Note: the PDK is modified. The flow below ran on IHP SG13G2 with a modified .lib file, in which the cells' delays, pin capacitances and power were randomly rescaled. The results are therefore not those of the original IHP SG13G2. The other PDK files (.lef, .gds, wire RC) are unchanged.

File: config.mk
export PLATFORM = ihp-sg13g2
export DESIGN_NAME = store_unit
export DESIGN_NICKNAME = d
export VERILOG_FILES = /design/src/rtl/processor_pkg.sv /design/src/rtl/store_ptr.sv /design/src/rtl/store_unit.sv
export SDC_FILE = /design/constraint.sdc
export NUM_CORES = 1
export LEC_CHECK = 0
export ABC_AREA = 1
export ABC_CLOCK_PERIOD_IN_PS = 1750
export BUFFER_PORTS_ARGS = -buffer_cell sg13g2_buf_4
export CAP_MARGIN = 20
export CORE_MARGIN = 25
export CORE_UTILIZATION = 50
export CTS_CLUSTER_SIZE = 8
export DETAILED_ROUTE_END_ITERATION = 6
export GPL_ROUTABILITY_DRIVEN = 1
export LIB_FILES = /design/modified/sg13g2_stdcell_typ_1p20V_25C.lib
export PLACE_DENSITY = 0.93
export SYNTH_ARGS = -nofsm -noshare
export SYNTH_HDL_FRONTEND = slang
export SYNTH_HIERARCHICAL = 1
export SYNTH_SLANG_ARGS = --single-unit
File: constraint.sdc
create_clock -name clk -period 1.75 [get_ports clk]
set_clock_uncertainty 0.05 [all_clocks]
set_input_delay 0.525 -clock clk [delete_from_list [all_inputs] [get_ports clk]]
set_output_delay 0.525 -clock clk [all_outputs]
set_load 0.05 [all_outputs]
File: src/rtl/processor_pkg.sv
// Shared processor definitions: store FSM states, sizing constants and the
// word-count clamp used by the store engine.
package processor_pkg;

    localparam int WORDSIZE  = 64;
    localparam int SIZE      = 32;
    localparam int ADDR_W    = 5;
    localparam int CNT_W     = 6;
    localparam int MAX_WORDS = SIZE;

    localparam logic [CNT_W-1:0] COUNT_CLAMP = 6'd32;

    typedef enum logic [2:0] {
        IDLE  = 3'd0,
        RD_RF = 3'd1,
        WR    = 3'd2,
        RB    = 3'd3,
        CHK   = 3'd4,
        DONE  = 3'd5
    } store_state_e;

    function automatic logic [CNT_W-1:0] clamp_count(input logic [CNT_W-1:0] req);
        if (req > COUNT_CLAMP) begin
            return COUNT_CLAMP;
        end else begin
            return req;
        end
    endfunction

endpackage

File: src/rtl/store_ptr.sv
// Wrapping address pointer with load and increment; the increment rolls
// over naturally at the top of the address space.
module store_ptr
    import processor_pkg::*;
(
    input  logic              clk,
    input  logic              rst,
    input  logic              load,
    input  logic [ADDR_W-1:0] load_val,
    input  logic              inc,
    output logic [ADDR_W-1:0] ptr
);

    logic [ADDR_W-1:0] ptr_r;

    // Pointer register: load wins over increment
    always_ff @(posedge clk) begin
        if (rst) begin
            ptr_r <= 5'd0;
        end else if (load) begin
            ptr_r <= load_val;
        end else if (inc) begin
            ptr_r <= ptr_r + 5'd1;
        end else begin
            ptr_r <= ptr_r;
        end
    end

    assign ptr = ptr_r;

endmodule

File: src/rtl/store_unit.sv
// Register-to-memory store engine: copies a run of register_file words into
// data_memory, reading each word back and stopping at the first mismatch.
module store_unit
    import processor_pkg::*;
#(
    parameter int WORDSIZE = 64
) (
    input  logic                clk,
    input  logic                rst,
    input  logic                start_valid,
    output logic                start_ready,
    input  logic [ADDR_W-1:0]   src_reg,
    input  logic [ADDR_W-1:0]   dst_addr,
    input  logic [CNT_W-1:0]    count,
    output logic                done_valid,
    input  logic                done_ready,
    output logic                error,
    output logic [ADDR_W-1:0]   err_addr,
    output logic [CNT_W-1:0]    words_done,
    output logic [ADDR_W-1:0]   rf_addr,
    input  logic [WORDSIZE-1:0] rf_data,
    output logic [ADDR_W-1:0]   dm_addr,
    output logic [WORDSIZE-1:0] dm_data_input,
    output logic                dm_write_enable,
    output logic                dm_read,
    input  logic [WORDSIZE-1:0] dm_data_output
);

    store_state_e        state_r;
    store_state_e        state_s;
    logic [CNT_W-1:0]    count_r;
    logic [WORDSIZE-1:0] data_r;
    logic                error_r;
    logic [ADDR_W-1:0]   err_addr_r;
    logic [CNT_W-1:0]    words_done_r;

    logic                load_s;
    logic                capture_s;
    logic                advance_s;
    logic                set_err_s;
    logic [ADDR_W-1:0]   reg_ptr_s;
    logic [ADDR_W-1:0]   mem_ptr_s;
    logic [CNT_W-1:0]    clamped_s;
    logic [CNT_W-1:0]    words_inc_s;
    logic                match_s;

    assign clamped_s   = clamp_count(count);
    assign words_inc_s = words_done_r + 6'd1;
    assign match_s     = (dm_data_output == data_r);

    store_ptr u_reg_ptr (
        .clk      (clk),
        .rst      (rst),
        .load     (load_s),
        .load_val (src_reg),
        .inc      (advance_s),
        .ptr      (reg_ptr_s)
    );

    store_ptr u_mem_ptr (
        .clk      (clk),
        .rst      (rst),
        .load     (load_s),
        .load_val (dst_addr),
        .inc      (advance_s),
        .ptr      (mem_ptr_s)
    );

    // State register
    always_ff @(posedge clk) begin
        if (rst) begin
            state_r <= IDLE;
        end else begin
            state_r <= state_s;
        end
    end

    // Next-state and datapath control decode
    always_comb begin
        state_s   = state_r;
        load_s    = 1'b0;
        capture_s = 1'b0;
        advance_s = 1'b0;
        set_err_s = 1'b0;
        case (state_r)
            IDLE: begin
                if (start_valid) begin
                    load_s  = 1'b1;
                    state_s = (clamped_s == 6'd0) ? DONE : RD_RF;
                end else begin
                    state_s = IDLE;
                end
            end
            RD_RF: begin
                capture_s = 1'b1;
                state_s   = WR;
            end
            WR: begin
                state_s = RB;
            end
            RB: begin
                state_s = CHK;
            end
            CHK: begin
                if (match_s) begin
                    advance_s = 1'b1;
                    state_s   = (words_inc_s == count_r) ? DONE : RD_RF;
                end else begin
                    set_err_s = 1'b1;
                    state_s   = DONE;
                end
            end
            DONE: begin
                if (done_ready) begin
                    state_s = IDLE;
                end else begin
                    state_s = DONE;
                end
            end
            default: begin
                state_s = IDLE;
            end
        endcase
    end

    // Run bookkeeping and captured write data
    always_ff @(posedge clk) begin
        if (rst) begin
            count_r      <= 6'd0;
            data_r       <= {WORDSIZE{1'b0}};
            error_r      <= 1'b0;
            err_addr_r   <= 5'd0;
            words_done_r <= 6'd0;
        end else begin
            if (load_s) begin
                count_r      <= clamped_s;
                error_r      <= 1'b0;
                err_addr_r   <= 5'd0;
                words_done_r <= 6'd0;
            end else if (advance_s) begin
                words_done_r <= words_inc_s;
            end else if (set_err_s) begin
                error_r    <= 1'b1;
                err_addr_r <= mem_ptr_s;
            end else begin
                words_done_r <= words_done_r;
            end
            if (capture_s) begin
                data_r <= rf_data;
            end else begin
                data_r <= data_r;
            end
        end
    end

    // Everything below is decoded from registered state only
    assign start_ready     = (state_r == IDLE);
    assign done_valid      = (state_r == DONE);
    assign dm_write_enable = (state_r == WR);
    assign dm_read         = (state_r == RB);
    assign rf_addr         = reg_ptr_s;
    assign dm_addr         = mem_ptr_s;
    assign dm_data_input   = data_r;
    assign error           = error_r;
    assign err_addr        = err_addr_r;
    assign words_done      = words_done_r;

endmodule

File: ihp-sg13g2_excerpts/config.mk
# From ihp-sg13g2/config.mk (excerpt)
# A value set with ?= is a default, which the design's own settings replace.
export DONT_USE_CELLS += \
sg13g2_lgcp_1 \
sg13g2_sighold \
sg13g2_slgcp_1 \
sg13g2_dfrbp_2
export MIN_ROUTING_LAYER    ?= Metal2
export MAX_ROUTING_LAYER    ?= Metal5
File: ihp-sg13g2_excerpts/tech.lef
# From ihp-sg13g2/lef/sg13g2_tech.lef (excerpt)
LAYER Metal1
  TYPE ROUTING ;
  DIRECTION HORIZONTAL ;
  PITCH 0.42 ;
  WIDTH 0.16 ;
END Metal1
LAYER Metal2
  TYPE ROUTING ;
  DIRECTION VERTICAL ;
  PITCH 0.48 ;
  WIDTH 0.20 ;
END Metal2
LAYER Metal3
  TYPE ROUTING ;
  DIRECTION HORIZONTAL ;
  PITCH 0.42 ;
  WIDTH 0.20 ;
END Metal3
LAYER Metal4
  TYPE ROUTING ;
  DIRECTION VERTICAL ;
  PITCH 0.48 ;
  WIDTH 0.20 ;
END Metal4
LAYER Metal5
  TYPE ROUTING ;
  DIRECTION HORIZONTAL ;
  PITCH 0.42 ;
  WIDTH 0.20 ;
END Metal5
# From ihp-sg13g2/lef/sg13g2_stdcell.lef (excerpt)
SITE CoreSite
  CLASS CORE ;
  SIZE 0.48 BY 3.78 ;
END CoreSite
File: ihp-sg13g2_excerpts/setRC.tcl
# From ihp-sg13g2/setRC.tcl (excerpt)
# Resistance in kohm and capacitance in pF, per um of wire. Final timing uses extracted values instead.
set_layer_rc -layer Metal2 -resistance 2.53519E-03 -capacitance 1.69121E-04
set_layer_rc -layer Metal3 -resistance 1.54329E-03 -capacitance 1.82832E-04
set_layer_rc -layer Metal4 -resistance 6.31424E-04 -capacitance 1.66454E-04
set_layer_rc -layer Metal5 -resistance 6.84051E-04 -capacitance 8.57431E-05
set_wire_rc -signal -resistance 2.07259E-03 -capacitance 1.73072E-04
set_wire_rc -clock -resistance 2.48603E-03 -capacitance 1.44812E-04
File: ihp-sg13g2_excerpts/modified/cells.lib
/* modified .lib: these are not the original PDK's values */
/* An excerpt, not the whole library; the values are the modified ones that the flow read. It holds,
   for a selection of cell families, the type with the most instances after synthesis. Some cells of
   the worst setup path after synthesis are included. Some of that path's arcs have their delay
   table, with only the index points near the path's slews and loads. Where several tables fit an
   arc's edges, the slowest sets its delay; tables that set no delay on this path are left out. The
   other tables are samples, cut to their first index points. Everything else is left out. */
/* /design/modified/sg13g2_stdcell_typ_1p20V_25C.lib (modified) */
library (sg13g2_stdcell_typ_1p20V_25C) {
  delay_model : table_lookup;
  capacitive_load_unit (1,pf);
  leakage_power_unit : "1pW";
  time_unit : "1ns";
  voltage_unit : "1V";
  input_threshold_pct_fall : 50;
  input_threshold_pct_rise : 50;
  nom_voltage : 1.2;
  output_threshold_pct_fall : 50;
  output_threshold_pct_rise : 50;
  slew_lower_threshold_pct_fall : 20;
  slew_lower_threshold_pct_rise : 20;
  slew_upper_threshold_pct_fall : 80;
  slew_upper_threshold_pct_rise : 80;
  power_lut_template (POWER_7x7ds1) {
    variable_1 : input_transition_time;
    variable_2 : total_output_net_capacitance;
  }
  lu_table_template (TIMING_DELAY_7x7ds1) {
    variable_1 : input_net_transition;
    variable_2 : total_output_net_capacitance;
  }
  power_lut_template (passive_POWER_7x1ds1) {
    variable_1 : input_transition_time;
  }
  cell (sg13g2_a21oi_1) {
    area : 9.072;
    cell_leakage_power : 146.531;
    pin (Y) {
      direction : "output";
      function : "!((A1*A2)+B1)";
    }
    pin (A1) {
      direction : "input";
      capacitance : 0.00259197;
    }
    pin (A2) {
      direction : "input";
      capacitance : 0.00262256;
    }
    pin (B1) {
      direction : "input";
      capacitance : 0.00247533;
    }
  }
  cell (sg13g2_a21oi_2) {
    area : 14.5152;
    pin (Y) {
      direction : "output";
      function : "!((A1*A2)+B1)";
      timing () {
        related_pin : "A1";
        timing_sense : negative_unate;
        timing_type : combinational;
        cell_rise (TIMING_DELAY_7x7ds1) {
          index_1 ("0.0186, 0.0966");
          index_2 ("0.001, 0.0468");
          values ( \
            "0.047385, 0.198157", \
            "0.0747007, 0.234091" \
          );
        }
      }
    }
    pin (A1) {
      direction : "input";
      capacitance : 0.00499921;
    }
    pin (A2) {
      direction : "input";
      capacitance : 0.00522904;
    }
    pin (B1) {
      direction : "input";
      capacitance : 0.00485049;
    }
  }
  cell (sg13g2_and2_1) {
    area : 9.072;
    cell_leakage_power : 116.969;
    pin (X) {
      direction : "output";
      function : "(A*B)";
    }
    pin (A) {
      direction : "input";
      capacitance : 0.00302565;
    }
    pin (B) {
      direction : "input";
      capacitance : 0.00301798;
    }
  }
  cell (sg13g2_and2_2) {
    area : 10.8864;
    pin (X) {
      direction : "output";
      function : "(A*B)";
      timing () {
        related_pin : "B";
        timing_sense : positive_unate;
        timing_type : combinational;
        cell_rise (TIMING_DELAY_7x7ds1) {
          index_1 ("0.0186, 0.0966");
          index_2 ("0.001, 0.0468");
          values ( \
            "0.0673777, 0.12809", \
            "0.0935891, 0.154852" \
          );
        }
      }
    }
    pin (A) {
      direction : "input";
      capacitance : 0.00302098;
    }
    pin (B) {
      direction : "input";
      capacitance : 0.00303833;
    }
  }
  cell (sg13g2_buf_1) {
    area : 7.2576;
    cell_leakage_power : 88.2536;
    pin (X) {
      direction : "output";
      function : "A";
      timing () {
        related_pin : "A";
        timing_sense : positive_unate;
        timing_type : combinational;
        cell_rise (TIMING_DELAY_7x7ds1) {
          index_1 ("0.0186, 0.0966");
          index_2 ("0.001, 0.0234");
          values ( \
            "0.0417488, 0.0968646", \
            "0.0696984, 0.125352" \
          );
        }
      }
    }
    pin (A) {
      direction : "input";
      capacitance : 0.00228602;
    }
  }
  cell (sg13g2_dfrbpq_1) {
    area : 48.9888;
    cell_leakage_power : 377.782;
    pin (Q) {
      direction : "output";
      function : "IQ";
      timing () {
        related_pin : "CLK";
        timing_sense : non_unate;
        timing_type : rising_edge;
        cell_rise (TIMING_DELAY_7x7ds1) {
          index_1 ("0.0186, 0.0966");
          index_2 ("0.001, 0.0234");
          values ( \
            "0.178196, 0.252574", \
            "0.221027, 0.29606" \
          );
        }
      }
    }
    pin (CLK) {
      direction : "input";
      capacitance : 0.00285277;
      internal_power () {
        rise_power (passive_POWER_7x1ds1) {
          index_1 ("0.0186, 0.0966, 0.174");
          values ( \
            "0.00684902, 0.00660951, 0.00662588" \
          );
        }
      }
    }
    pin (D) {
      direction : "input";
      capacitance : 0.00146221;
    }
    pin (RESET_B) {
      direction : "input";
      capacitance : 0.00523926;
    }
    ff (IQ,IQN) {
      clear : "RESET_B'";
      clocked_on : "CLK";
      next_state : "D";
    }
  }
  cell (sg13g2_inv_1) {
    area : 5.4432;
    cell_leakage_power : 87.5744;
    pin (Y) {
      direction : "output";
      function : "!(A)";
      timing () {
        related_pin : "A";
        timing_sense : negative_unate;
        timing_type : combinational;
        cell_rise (TIMING_DELAY_7x7ds1) {
          index_1 ("0.0186, 0.0966");
          index_2 ("0.001, 0.0234, 0.039");
          values ( \
            "0.024472, 0.101027, 0.152483", \
            "0.0474017, 0.151581, 0.205087" \
          );
        }
      }
    }
    pin (A) {
      direction : "input";
      capacitance : 0.00286745;
    }
  }
  cell (sg13g2_nand2_1) {
    area : 7.2576;
    cell_leakage_power : 57.6844;
    pin (Y) {
      direction : "output";
      function : "!(A*B)";
    }
    pin (A) {
      direction : "input";
      capacitance : 0.00245304;
    }
    pin (B) {
      direction : "input";
      capacitance : 0.0025314;
    }
  }
  cell (sg13g2_nand2_2) {
    area : 10.8864;
    pin (Y) {
      direction : "output";
      function : "!(A*B)";
      timing () {
        related_pin : "B";
        timing_sense : negative_unate;
        timing_type : combinational;
        cell_fall (TIMING_DELAY_7x7ds1) {
          index_1 ("0.0186, 0.0966, 0.174, 0.3294");
          index_2 ("0.001, 0.0468");
          values ( \
            "0.041254, 0.163818", \
            "0.0705473, 0.209288", \
            "0.0869933, 0.248095", \
            "0.107548, 0.311806" \
          );
        }
      }
    }
    pin (A) {
      direction : "input";
      capacitance : 0.00475288;
    }
    pin (B) {
      direction : "input";
      capacitance : 0.00485616;
    }
  }
  cell (sg13g2_nor2_2) {
    area : 10.8864;
    cell_leakage_power : 179.13;
    pin (Y) {
      direction : "output";
      function : "!(A+B)";
      timing () {
        related_pin : "A";
        timing_sense : negative_unate;
        timing_type : combinational;
        cell_rise (TIMING_DELAY_7x7ds1) {
          index_1 ("0.0186, 0.0966");
          index_2 ("0.001, 0.0234");
          values ( \
            "0.0484554, 0.13063", \
            "0.0771556, 0.168385" \
          );
        }
      }
    }
    pin (A) {
      direction : "input";
      capacitance : 0.00470069;
    }
    pin (B) {
      direction : "input";
      capacitance : 0.0045395;
    }
  }
  cell (sg13g2_o21ai_1) {
    area : 9.072;
    cell_leakage_power : 163.366;
    pin (Y) {
      direction : "output";
      function : "!((A1+A2)*B1)";
      timing () {
        related_pin : "A1";
        timing_sense : negative_unate;
        timing_type : combinational;
        cell_rise (TIMING_DELAY_7x7ds1) {
          index_1 ("0.0186, 0.0966, 0.174");
          index_2 ("0.001, 0.0234, 0.039");
          values ( \
            "0.0608258, 0.203501, 0.301195", \
            "0.086767, 0.232989, 0.330942", \
            "0.103634, 0.258226, 0.356537" \
          );
        }
      }
      internal_power () {
        related_pin : "B1";
        rise_power (POWER_7x7ds1) {
          index_1 ("0.0186, 0.0966, 0.174");
          index_2 ("0.001, 0.0234");
          values ( \
            "0.00117378, 0.00152972", \
            "0.00106748, 0.00136613", \
            "0.00117025, 0.00126587" \
          );
        }
      }
    }
    pin (A1) {
      direction : "input";
      capacitance : 0.0028321;
    }
    pin (A2) {
      direction : "input";
      capacitance : 0.0028061;
    }
    pin (B1) {
      direction : "input";
      capacitance : 0.00269609;
    }
  }
  cell (sg13g2_tiehi) {
    area : 7.2576;
    cell_leakage_power : 51.0982;
    pin (L_HI) {
      direction : "output";
      function : "1";
    }
  }
  cell (sg13g2_xnor2_1) {
    area : 14.5152;
    cell_leakage_power : 124.651;
    pin (Y) {
      direction : "output";
      function : "!(A^B)";
      internal_power () {
        related_pin : "B";
        rise_power (POWER_7x7ds1) {
          index_1 ("0.0186, 0.0966, 0.174");
          index_2 ("0.001, 0.0234");
          values ( \
            "0.00612509, 0.00609963", \
            "0.00586545, 0.00598684", \
            "0.00586975, 0.00599758" \
          );
        }
      }
    }
    pin (A) {
      direction : "input";
      capacitance : 0.00477852;
    }
    pin (B) {
      direction : "input";
      capacitance : 0.00432506;
    }
  }
  cell (sg13g2_xor2_1) {
    area : 14.5152;
    pin (X) {
      direction : "output";
      function : "(A^B)";
      timing () {
        related_pin : "B";
        timing_sense : positive_unate;
        timing_type : combinational;
        when : "!A";
        cell_fall (TIMING_DELAY_7x7ds1) {
          index_1 ("0.0186, 0.0966");
          index_2 ("0.001, 0.0234, 0.039");
          values ( \
            "0.0833934, 0.146132, 0.182379", \
            "0.115543, 0.17977, 0.216327" \
          );
        }
      }
    }
    pin (A) {
      direction : "input";
      capacitance : 0.00488348;
    }
    pin (B) {
      direction : "input";
      capacitance : 0.00436527;
    }
  }
}
(results with the modified .lib)
Word level (Yosys, flattened, before mapping)
Index checks and enable logic that the tools add are counted.
Word-level totals
  register bits: 95
  output and inout bits: 90
Operators by class
  add/subtract/negate cells: 3
  order comparisons: 1
  equality and inequality tests: 7
  muxes and demuxes: 18
  bitwise operators: 1
  reductions and logical operators: 5
Operator list (number)
  $eq A64 B64 Y1: 1
  $mux W5: 4
  $pmux W3 S6: 1
  $mux W3: 5
  $add A5 B1 Y5 const B: 2
  $mux W1: 7
  $add A6 B1 Y6 const B: 1
  $eq A3 B2 Y1 const B: 2
  $eq A3 B3 Y1 const B: 2
  $eq A6 B6 Y1: 1
  $gt A6 B6 Y1 const B: 1
  $logic_not A6 Y1: 1
  $mux W6: 1
  $eq A3 B1 Y1 const B: 1
  $logic_not A3 Y1: 1
  $reduce_and A2 Y1: 1
  $reduce_bool A2 Y1: 1
  $reduce_or A2 Y1: 1
  $not A1 Y1: 1

Depth between registers and ports, before layout
  depth in word-level cells: 6
  gate-level depth with buffers: 11
  mapped depth without buffers: 10

By module
Netlist, hierarchy kept.
Modules (own cells, without submodules)
  store_unit: instances 1, cells an instance 546, area an instance 8473.2 µm², sequential area each 4164.0 µm²
  store_ptr: instances 2, cells an instance 34, area an instance 515.2 µm², sequential area each 244.9 µm²

Worst setup path after synthesis
OpenSTA, ideal clock, no wires.
  path kind: input port to flip-flop
  start point: input dm_data_output[26]
  end point: register u_mem_ptr.ptr_r[3], in the netlist u_mem_ptr/ptr[3]
  library setup time: 142 ps
  data arrival time: 1475 ps
  data required time: 1558 ps
  path slack: 84 ps
  cell stages on the path: 10
  buffers on the path: 0
  cell sequence: xnor2_1 -> nand2_2 -> nor2_2 -> nand2_2 -> nor2_2 -> and2_2 -> and3_1 -> nand2_2 -> xor2_1 -> a21oi_2
On the way
  cells in the longest elaborated chain, start to end: 4
Ends and longest elaborated chain
  start: declaration: RTL line store_unit.sv:26  | input logic [WORDSIZE-1:0] dm_data_output
  $eq A64 B64 Y1: RTL line store_unit.sv:49  | assign match_s = (dm_data_output == data_r);
  $mux W1: RTL line store_unit.sv:105  | if (match_s) begin
  $mux W1: RTL line store_unit.sv:85  | case (state_r)
  net advance_s: RTL line store_unit.sv:39  | logic advance_s;
  $reduce_bool A2 Y1 (no line)
  end signal: assignment: RTL line store_ptr.sv:21  | ptr_r <= load_val;
  end signal: assignment: RTL line store_ptr.sv:23  | ptr_r <= ptr_r + 5'd1;
  end signal: assignment: RTL line store_ptr.sv:25  | ptr_r <= ptr_r;
  end: declaration: RTL line store_ptr.sv:14  | logic [ADDR_W-1:0] ptr_r;
The timed path passes the listed nets, and every way through them passes these cells.
A chain may end at the register's enable or synchronous reset.

Final worst setup path
  start point: register state_r[2]
  end point: output done_valid
On the way
  cells in the longest elaborated chain, start to end: 1
Ends and longest elaborated chain
  start: declaration: RTL line store_unit.sv:29  | store_state_e state_r;
  start signal: assignment: RTL line store_unit.sv:74  | state_r <= state_s;
  $eq A3 B3 Y1: RTL line store_unit.sv:158  | assign done_valid = (state_r == DONE);
  end: declaration: RTL line store_unit.sv:15  | output logic done_valid,
No other way between the ends.

Cells and area after synthesis, for the excerpt's cell types
Cells by type
  dfrbpq_1: number 95, area 4653.9 µm²
  o21ai_1: number 94, area 852.8 µm²
  inv_1: number 93, area 506.2 µm²
  a21oi_1: number 81, area 734.8 µm²
  xnor2_1: number 70, area 1016.1 µm²
  nand2_1: number 34, area 246.8 µm²
  nor2_2: number 31, area 337.5 µm²
  buf_1: number 22, area 159.7 µm²
  nand2_2: number 19, area 206.8 µm²
  and2_1: number 7, area 63.5 µm²
  xor2_1: number 6, area 87.1 µm²
  tiehi: number 3, area 21.8 µm²
  a21oi_2: number 2, area 29.0 µm²
  and2_2: number 2, area 21.8 µm²
  types not in the excerpt (15): number 55, area 565.9 µm²
  all cells: number 614, area 9503.7 µm²

Slew, load and delay along the worst setup path after synthesis
OpenSTA, ideal clock, no wires.
Launch
  path kind: input port to flip-flop
  input arrival: 0.5250 ns
Arc by arc
  xnor2_1: pins B->Y, transitions rise->rise, input slew 0.0000 ns, fanout 1, output load 0.0051 pF, cell delay 0.0746 ns
  nand2_2: pins B->Y, transitions rise->fall, input slew 0.1022 ns, fanout 1, output load 0.0047 pF, cell delay 0.0832 ns
  nor2_2: pins A->Y, transitions fall->rise, input slew 0.0514 ns, fanout 1, output load 0.0051 pF, cell delay 0.0761 ns
  nand2_2: pins B->Y, transitions rise->fall, input slew 0.0550 ns, fanout 1, output load 0.0047 pF, cell delay 0.0655 ns
  nor2_2: pins A->Y, transitions fall->rise, input slew 0.0416 ns, fanout 2, output load 0.0082 pF, cell delay 0.0841 ns
  and2_2: pins B->X, transitions rise->rise, input slew 0.0678 ns, fanout 3, output load 0.0103 pF, cell delay 0.0963 ns
  and3_1: pins A->X, transitions rise->rise, input slew 0.0320 ns, fanout 15, output load 0.0461 pF, cell delay 0.1832 ns
  nand2_2: pins B->Y, transitions rise->fall, input slew 0.1548 ns, fanout 2, output load 0.0068 pF, cell delay 0.1025 ns
  xor2_1: pins B->X, transitions fall->fall, input slew 0.0587 ns, fanout 1, output load 0.0050 pF, cell delay 0.1114 ns
  a21oi_2: pins A1->Y, transitions fall->rise, input slew 0.0868 ns, fanout 1, output load 0.0014 pF, cell delay 0.0728 ns
At the end point
  data arrival time: 1.4747 ns
  data required time: 1.5583 ns
  path slack: 0.0835 ns

(results with the modified .lib)
==> impl_results.md <==
* Clock transition at path regs at about 0.030 ns
* Final worst slack at ~0.11 ns
* RSZ-0062 raised after global routing: false
* Full die area at 35300 um^2
* CTS root buffer: buf_4
* # port buffers at between 200 and 250
* Rows at 36
* Routed vias at 5083
* XOR/XNOR share of the synthesized area at 0.116
* Synth Register Bits at 95
* Switching share of power at 0.341
* Fraction of layout cells with a size suffix above 1 at 0.327
* Final period util at 0.935
* Critical Path AT at 1.06 ns
* DIE WIDTH at 188 um
* Detailed placer's ending HPWL at between 20000 and 25000 um
* Antenna violations before repair at 0
* Pins over their fanout limit at 1
* CP startpoint kind: flip-flop
* Global-route usage over all layers at 0.102
* Final Slew Violations at 0
* Complex-gate fraction of the synthesized area at 0.178
* Vias in the first global route at 5228
* DIE HEIGHT at between 150 and 200 um
* H-tree Lvls at 4
* Synthesis Warnings at 5
* Syn-to-layout area delta at 50.2%
* Failing checks: fanout limit
* Synth area leaders: dfrbpq_1, xnor2_1, o21ai_1
* Max-Cap Viols at 0
* Multiplexer share of the synthesized area at 0
* Final hold vios at 0
* Clock sinks at 95
* I/O Pins at 238
* Top-area cell type share of the netlist area at 0.490
* Core box area at around 19000 um^2
* Share of total power in the clock network at 0.238
* Maximum vdd drop at a little over 0.006 V
* Worst Setup Path Type: flip-flop to output pin
* Remaining DRCs at 0
* Ant diodes at 0
* Top FF cell, synth: dfrbpq_1
* Post-DP Area at 13900 um^2
* Initial DRC Count at around 310
* Yosys cell types at 29
* Avg Cell Area, Syn at approximately 15 um^2
* Slew of the pin with the lowest slew margin at ~0.32 ns
* FMAX at a little over 600 MHz
* CTS Buffer Depth at 2
* Status: finished with violations
* Setup WS pre-CTS at -0.121 ns
* First-pass GRT wire length at just over 40000 um
* Net load switching power at ~1.7 mW
* Drt first pass iters at 4
* Req. time, crit path at roughly 1.2 ns
* Mapped Cells at ~610
* CTS tree: done
* Grt ovf at 0
* Final Core Density at 0.764
* Flop pwr share at 0.447
* Final Critical Period at around 1.6 ns
* Via-to-Cell Ratio at about 5
* Largest net degree at the start of global routing at 17
* Comb pwr share at 0.315
* Slew HR at 0.874
* Internal Power at between 3 and 4 mW
* Tapcell count at 0
* Final nets at roughly 1100
* Final antenna-violating net count at 0
* Worst-Skew Late Latency at roughly 0.28 ns
* Total CTS buffers at 17
* WL/cell at between 20 and 30 um
* Initial core utilization at 0.509
* Routability cong. at about 0.60
* Crit end category: output pin
* Fillers at approximately 830
* PD cells at roughly 350 nW/um^2
* Main combinational cell family by area after synthesis: compound AO/OA/AOI/OAI gates
* Final setup TNS at 0 ns
* Crit path max fanout at 5
* Leading area contributor after synthesis: dfrbpq_1
* Final setup viols at 0
* Min-Delay Path Class: flip-flop to flip-flop
* Cts-stage hold buffer count at 0
* Mapped cell area at 9500 um^2
* Simple-Gate Fraction of Synth Area at 0.137
* Leakage dissipation at 339 nW
* Sequential fraction of the synthesis area at 0.490
* Fin area at ~14000 um^2
* Total Routed Length at 27400 um
==> registers in the layout (all words and copies together), names as in the netlist <==
name and cells:
error 1, dm_data_input 64, count_r 6, u_reg_ptr/ptr 5, words_done 6, u_mem_ptr/ptr 5
err_addr 5, state_r 3
==> final timing paths <==
path | slack (ns) | startpoint | depth (start not counted) | endpoint
max | 0.11 | state_r[2]$_SDFF_PP0_ | 3 | done_valid
min reg2reg | 0.30 | count_r[0]$_SDFFE_PP0P_ | 2 | count_r[0]$_SDFFE_PP0P_
max reg2reg | 0.19 | dm_data_input[31]$_SDFFE_PP0P_ | 11 | u_mem_ptr/ptr[2]$_SDFFE_PP0P_
min | 0.30 | count_r[0]$_SDFFE_PP0P_ | 2 | count_r[0]$_SDFFE_PP0P_
==> placed cells by master, fill, tap and decap left out, types with 2 or more instances in the layout <==
| master | Yosys | layout |
|---|---|---|
| buf_4 | 2 | 240 |
| dfrbpq_1 | 95 | 95 |
| tiehi | 3 | 95 |
| inv_1 | 93 | 94 |
| o21ai_1 | 94 | 94 |
| a21oi_1 | 81 | 81 |
| xnor2_1 | 70 | 70 |
| buf_1 | 22 | 49 |
| nand2_1 | 34 | 34 |
| nor2_2 | 31 | 31 |
| nand2_2 | 19 | 19 |
| nor2_1 | 18 | 18 |
| buf_8 | 1 | 18 |
| nand3_1 | 8 | 8 |
| and2_1 | 7 | 7 |
| xor2_1 | 6 | 6 |
| and3_1 | 4 | 4 |
| nor2b_2 | 4 | 4 |
| buf_2 | 0 | 4 |
| a22oi_1 | 4 | 4 |
| nor3_1 | 4 | 3 |
| and2_2 | 2 | 2 |
| nor3_2 | 1 | 2 |
| and3_2 | 2 | 2 |
| nand2b_1 | 2 | 2 |
| a221oi_1 | 2 | 2 |
| a21oi_2 | 2 | 2 |
==> layout make-up <==
type                            instances  area [um^2]  area share
Clock inverter                          1         5.44    0.000381
Sequential cell                        95         4650       0.326
Clock buffer                           17          392      0.0275
Tie cell                               95          689      0.0483
Multi-Input combinational cell        397         4100       0.287
Timing Repair Buffer                  294         3910       0.274
Inverter                               94          524      0.0367
==> logic make-up after synthesis <==
group           Yosys count
compound gates          183
xor+xnor                 76
buf+inv                 119
flops                    95
other cells               3
simple gates            138
==> per-layer routing <==
layer | vias up | track usage | wire (um)
Metal1 | 2706 | - | -
Metal2 | 2240 | 0.278 | 15600
Metal3 | 137 | 0.138 | 10500
Metal4 | 0 | 0.00942 | 1250
Metal5 | - | 0 | 0
==> worst max-delay path: stages (launching register included) <==
cell and delay, ns:
dfrbpq_1 0.26, inv_1 0.09, nor3_1 0.26, buf_4 0.18
==> power groups by stage <==
stage | clock network (mW) | registers, mW | logic, mW
4_1_cts | 1.21 | 2.23 | 1.58
3_3_place_gp | 0 | 2.24 | 1.52
5_1_grt | 1.29 | 2.26 | 1.69
3_5_place_dp | 0 | 2.25 | 1.57
2_1_floorplan | 0 | 2.61 | 0.466
6_report | 1.19 | 2.23 | 1.57
==> synthesized netlist by cell type (3+ instances only) <==
library cell	n
tiehi	3
a22oi_1	4
nand3_1	8
nor2_2	31
dfrbpq_1	95
buf_1	22
nand2_2	19
nand2_1	34
nor2b_2	4
and3_1	4
xor2_1	6
nor2_1	18
and2_1	7
a21oi_1	81
inv_1	93
xnor2_1	70
o21ai_1	94
nor3_1	4
==> per-stage QoR <==
step,hold slack [ns],cells,total power [mW]
CTS,0.304,993,5.02
finish,0.303,993,4.99
floorplan,0.263,706,3.08
detailed placement,0.284,975,3.82
global route,0.319,993,5.24
global placement,0.278,975,3.76
==> repair_timing <==
item | 4_1_cts | 5_1_grt
setup endpoints to repair | 0 | 1
setup buffers | 0 | 0
resized for setup | 0 | 1
(Power assumes the default switching activity.)
